### config.mk
export PLATFORM = ihp-sg13g2
export DESIGN_NAME = axi_lite_shared_mem
export DESIGN_NICKNAME = d
export VERILOG_FILES = /design/src/rtl/axi_lite_shared_mem.sv
export SDC_FILE = /design/constraint.sdc
export NUM_CORES = 2
export LEC_CHECK = 0
export ABC_AREA = 0
export BUFFER_PORTS_ARGS = -buffer_cell sg13g2_buf_2
export CAP_MARGIN = 20
export CORE_ASPECT_RATIO = 1.1
export CORE_MARGIN = 24
export CORE_UTILIZATION = 35
export CTS_CLUSTER_DIAMETER = 150
export CTS_CLUSTER_SIZE = 4
export DETAILED_ROUTE_END_ITERATION = 12
export GPL_TIMING_DRIVEN = 0
export HOLD_SLACK_MARGIN = 0.02
export PLACE_DENSITY = 0.52
export SLEW_MARGIN = 40
export SYNTH_ARGS = -nofsm -noshare
export SYNTH_HDL_FRONTEND = slang
export SYNTH_SLANG_ARGS = --single-unit
### constraint.sdc
create_clock -name clock -period 100.5 [get_ports clock]
set_input_delay 10.05 -clock clock [delete_from_list [all_inputs] [get_ports clock]]
set_output_delay 10.05 -clock clock [all_outputs]
set_load 0.02 [all_outputs]
### src/rtl/axi_lite_shared_mem.sv
// axi_lite_shared_mem: AXI4-Lite shared register-file memory, round-robin write/read arbitration.
// Define AXI_LITE_SHARED_MEM_STALL_INJECT_EN for LFSR-driven grant stalls.
module axi_lite_shared_mem #(
   parameter int          ADDR_W    = 12,
   parameter int          DEPTH     = 64,
   parameter logic [15:0] LFSR_SEED = 16'hACE1
) (
   input  logic              clock,
   input  logic              reset,
   input  logic [ADDR_W-1:0] s_axi_awaddr,
   input  logic              s_axi_awvalid,
   output logic              s_axi_awready,
   input  logic [31:0]       s_axi_wdata,
   input  logic [3:0]        s_axi_wstrb,
   input  logic              s_axi_wvalid,
   output logic              s_axi_wready,
   output logic [1:0]        s_axi_bresp,
   output logic              s_axi_bvalid,
   input  logic              s_axi_bready,
   input  logic [ADDR_W-1:0] s_axi_araddr,
   input  logic              s_axi_arvalid,
   output logic              s_axi_arready,
   output logic [31:0]       s_axi_rdata,
   output logic [1:0]        s_axi_rresp,
   output logic              s_axi_rvalid,
   input  logic              s_axi_rready
);
   localparam int IW = ADDR_W - 2;
   localparam int MW = $clog2(DEPTH);
   localparam logic [IW:0] LIMIT = (IW+1)'(DEPTH);
   typedef enum logic [1:0] {IDLE, WR_RESP, RD_DATA} state_t;
   state_t state;
   logic last_wr;
   logic [31:0] mem [DEPTH];
   logic [IW-1:0] widx, ridx;
   logic wr_ok, rd_ok, go, wr_el, rd_el, grant_wr, grant_rd;
   assign widx  = s_axi_awaddr[ADDR_W-1:2];
   assign ridx  = s_axi_araddr[ADDR_W-1:2];
   assign wr_ok = {1'b0, widx} < LIMIT;
   assign rd_ok = {1'b0, ridx} < LIMIT;
`ifdef AXI_LITE_SHARED_MEM_STALL_INJECT_EN
   logic [15:0] lfsr;
   logic unused_bits;
   assign unused_bits = ^{s_axi_awaddr[1:0], s_axi_araddr[1:0]};
   always_ff @(posedge clock or posedge reset)
      if (reset) lfsr <= LFSR_SEED;
      else lfsr <= {lfsr[14:0], lfsr[15] ^ lfsr[13] ^ lfsr[12] ^ lfsr[10]};
   assign go = ~lfsr[0];
`else
   logic unused_bits;
   assign unused_bits = ^{s_axi_awaddr[1:0], s_axi_araddr[1:0], LFSR_SEED};
   assign go = 1'b1;
`endif
   // Tie-break favours the channel not served last; readies only depend on state and valids
   always_comb begin
      wr_el    = s_axi_awvalid && s_axi_wvalid;
      rd_el    = s_axi_arvalid;
      grant_wr = (state == IDLE) && go && wr_el && (!rd_el || !last_wr);
      grant_rd = (state == IDLE) && go && rd_el && (!wr_el || last_wr);
   end
   assign s_axi_awready = grant_wr;
   assign s_axi_wready  = grant_wr;
   assign s_axi_arready = grant_rd;
   always_ff @(posedge clock or posedge reset) begin
      if (reset) begin
         state        <= IDLE;
         last_wr      <= 1'b0;
         s_axi_bvalid <= 1'b0;
         s_axi_bresp  <= 2'b00;
         s_axi_rvalid <= 1'b0;
         s_axi_rresp  <= 2'b00;
         s_axi_rdata  <= '0;
         for (int i = 0; i < DEPTH; i++) mem[i] <= '0;
      end else begin
         case (state)
            IDLE: begin
               if (grant_wr) begin
                  for (int k = 0; k < 4; k++)
                     if (wr_ok && s_axi_wstrb[k]) mem[widx[MW-1:0]][8*k +: 8] <= s_axi_wdata[8*k +: 8];
                  s_axi_bresp  <= wr_ok ? 2'b00 : 2'b10;
                  s_axi_bvalid <= 1'b1;
                  last_wr      <= 1'b1;
                  state        <= WR_RESP;
               end else if (grant_rd) begin
                  s_axi_rdata  <= rd_ok ? mem[ridx[MW-1:0]] : '0;
                  s_axi_rresp  <= rd_ok ? 2'b00 : 2'b10;
                  s_axi_rvalid <= 1'b1;
                  last_wr      <= 1'b0;
                  state        <= RD_DATA;
               end
            end
            WR_RESP: if (s_axi_bready) begin
               s_axi_bvalid <= 1'b0;
               state        <= IDLE;
            end
            RD_DATA: if (s_axi_rready) begin
               s_axi_rvalid <= 1'b0;
               state        <= IDLE;
            end
            default: state <= IDLE;
         endcase
      end
   end
endmodule

==> results by group <==
Synth
  – Yosys top cell area share: 56.2%
  – Commonest cells in the netlist: mux2_1, dfrbpq_1, mux4_1
  – Main flop type after synthesis: dfrbpq_1
  – Cell with the most instances after synthesis: mux2_1
  – Distinct cells, synth: 37
  – Syn avg cell area: ~28 um^2
  – Mapped Area: 182000 um^2
  – Cell taking the most area after synthesis: dfrbpq_1
  – Post-synthesis sequential area ratio: between 50% and 60%
  – Top cells by area, synth: dfrbpq_1, mux2_1, mux4_1
  – Cells after synthesis: 6402
  – Flops & latches, synth: 2087
  – Synthesis Warnings: 1

Clocking
  – CTS Root Cell: buf_16
  – Setup Fix Bufs, Post-CTS: 0
  – Post_cts resized: 0
  – Sink Count: 2087
  – H-tree levels: 7
  – Num CTS Buffers: 659
  – CTS tree: done
  – Worst-case clock buffer depth: 4
  – Clock slew at reported path FFs: 0.02 ns
  – Clock Latency Late Sink: 0.52 ns
  – Count of hold buffers inserted by post-cts repair: 0

Power
  – Tot Pwr: approximately 2.8 mW
  – Max IR drop VDD: around 0.00038 V
  – PD cells: ~12 nW/um^2
  – P_leak: 20500 nW

Floorplanning
  – Core Region: between 500000 and 600000 um^2
  – Initial Util: 35.2%
  – FP Rows: between 150 and 200
  – Number of placed I/O pins: 108
  – DIE AREA: between 500000 and 600000 um^2
  – Die H: roughly 800 um
  – Die Wd: 735 um
  – Tapcells inserted: 0

STA
  – Highest clock rate: approximately 44 MHz
  – RSZ-0062 raised after global routing: no
  – Max-fanout violation count: 10
  – Fin crit share: ~22%
  – Clock Skews: 0.0279 ns
  – Final Hold Viols: 0
  – Final Critical Period: 22.57 ns
  – Relative slew slack: 43.5%
  – # setup viols final: 0
  – Slew of the pin with the lowest slew margin: ~1.4 ns
  – Max Slew Vio Count: 0
  – Setup TNS: 0 ns
  – Hold WS: 0.299 ns

Setup path
  – CP arrival: 12.52 ns
  – Kind of critical path: in2out
  – Crit start category: input pin
  – Flop2flop setup slack: 97.25 ns
  – CP max FO: 8
  – Critical Path End Type: output port
  – Critical path required time: 90.45 ns

Global route
  – Metal3 usage: 23.3%
  – Top Usage Layer GRT: Metal2
  – Largest net degree at the start of global routing: 17
  – Initial antenna violation count: 44
  – GRT Metal2 Usage: 31.2%
  – Grt Metal4 use: 2.69%
  – GR Util All Layers: ~14%
  – Vias in the first global route: a little under 70000
  – First-pass GRT wire length: roughly 850 mm
  – Total gr overflow: 0

Cells and area
  – Ratio of cells with drive above 1 in the final layout: 20.3%
  – Nets: around 8000
  – Layout area overhead: 23.6%
  – Final Core Density: 43.5%

Detailed routing
  – Drt wl/cell: around 83 um
  – TritonRoute pass-1 iters: 5
  – Vias per cell: 8.32
  – Post-Route WL: between 600 and 700 mm
  – First DRT Iteration DRCs: 6975
  – DRC viols: 0
  – DRT antenna net count: 0
  – Vias: 67500

Job
  – Max cap viols: 0

Placed design
  – I/O Buffers: 58
  – Gpl congestion: 0.519
  – HPWL Detailed: 521 mm

Outcome
  – Status: complete, but fails checks
  – Failing checks: max-fanout violations

Hold path
  – Worst hold path class: reg2reg
[per-stage QoR]
step / cells / instance area, um^2 / worst slack [ns]
floorplan: 6403 / 182000 / 55.36
finish: 8113 / 225000 / 77.93
global placement: 6461 / 182000 / 41.43
global route: 8098 / 225000 / 77.77
CTS: 8081 / 224000 / 77.87
detailed placement: 7303 / 189000 / 77.87
[sequential cells by signal, summed over array words and instances, names as in the netlist]
register      flops
mem            2048
s_axi_rdata      32
state             2
last_wr           1
s_axi_bresp       1
s_axi_bvalid      1
s_axi_rresp       1
s_axi_rvalid      1
[metal layers]
| layer | wire length, um | vias to the layer above |
|---|---|---|
| Metal5 | 7490 | - |
| Metal4 | 56200 | 276 |
| Metal3 | 306000 | 3258 |
| Metal2 | 306000 | 34800 |
| Metal1 | - | 29200 |
[power breakdown]
part / total (mW) / switching, mW / internal (mW)
Combinational: 0.121 / 0.0781 / 0.0417
Sequential: 1.13 / 0.00193 / 1.13
Clock: 1.53 / 0.395 / 1.12
Total: 2.78 / 0.475 / 2.29
[layout by cell type, fill, tap and decap left out, types with 6 or more instances in the layout]
cell / Yosys / layout
antennanp: 0 / 24
nor3_1: 15 / 15
o21ai_1: 99 / 99
buf_8: 225 / 278
mux2_1: 2103 / 2103
nor4_1: 13 / 13
buf_2: 87 / 145
nor2_2: 57 / 57
inv_1: 8 / 9
buf_16: 32 / 809
nor2b_1: 11 / 11
mux4_1: 557 / 557
nand4_1: 12 / 12
nand3b_1: 6 / 6
buf_1: 287 / 1084
nand2_1: 94 / 94
dfrbpq_1: 2087 / 2087
a221oi_1: 24 / 24
nand3_1: 69 / 69
a21oi_1: 16 / 16
buf_4: 142 / 142
and2_1: 11 / 11
a22oi_1: 58 / 58
nand2b_1: 77 / 77
nand2_2: 201 / 201
nor2_1: 80 / 80
[worst paths after layout]
| check | startpoint | end | depth (start not counted) |
|---|---|---|---|
| worst max-delay path | s_axi_wvalid | s_axi_arready | 9 |
| min in group asynchronous | reset | mem[91]$_DFFE_PP0P_ | 5 |
| max in group asynchronous | reset | mem[1443]$_DFFE_PP0P_ | 9 |
| worst min-delay path | s_axi_rdata[3]$_DFFE_PP0P_ | s_axi_rdata[3]$_DFFE_PP0P_ | 2 |
| worst max register to register | state[0]$_DFFE_PP0P_ | s_axi_rdata[11]$_DFFE_PP0P_ | 12 |
| worst min register to register | s_axi_rdata[3]$_DFFE_PP0P_ | s_axi_rdata[3]$_DFFE_PP0P_ | 2 |
[worst max-delay path, stage by stage]
cell and delay [ns]:
buf_2 0.06, nand3b_1 0.11, nand3_1 0.07, buf_2 0.16, buf_1 0.61, buf_2 0.35
buf_1 0.65, inv_1 0.22, buf_2 0.15
[final cells by class]
class,count,area (um^2)
Multi-Input combinational cell,3531,67800
Timing Repair Buffer,908,7560
Clock buffer,777,35200
Sequential cell,2087,102000
Inverter,10,58.1
Buffer,773,11700
Tie cell,2,14.5
Antenna cell,24,131
Clock inverter,1,5.44
Fill cell,27900,292000
[cells by family (layout without fill, tap and decap cells)]
| group | after synthesis | in the layout | share of synthesized area [%] |
|---|---|---|---|
| mux | 2660 | 2660 | 32.7 |
| buf+inv | 783 | 2469 | 6.46 |
| other cells | 1 | 26 | 0.00399 |
| flops | 2087 | 2087 | 56.2 |
| simple gates | 670 | 670 | 3.51 |
| compound gates | 201 | 201 | 1.14 |
No activity file was read; power rests on OpenSTA's default activity.
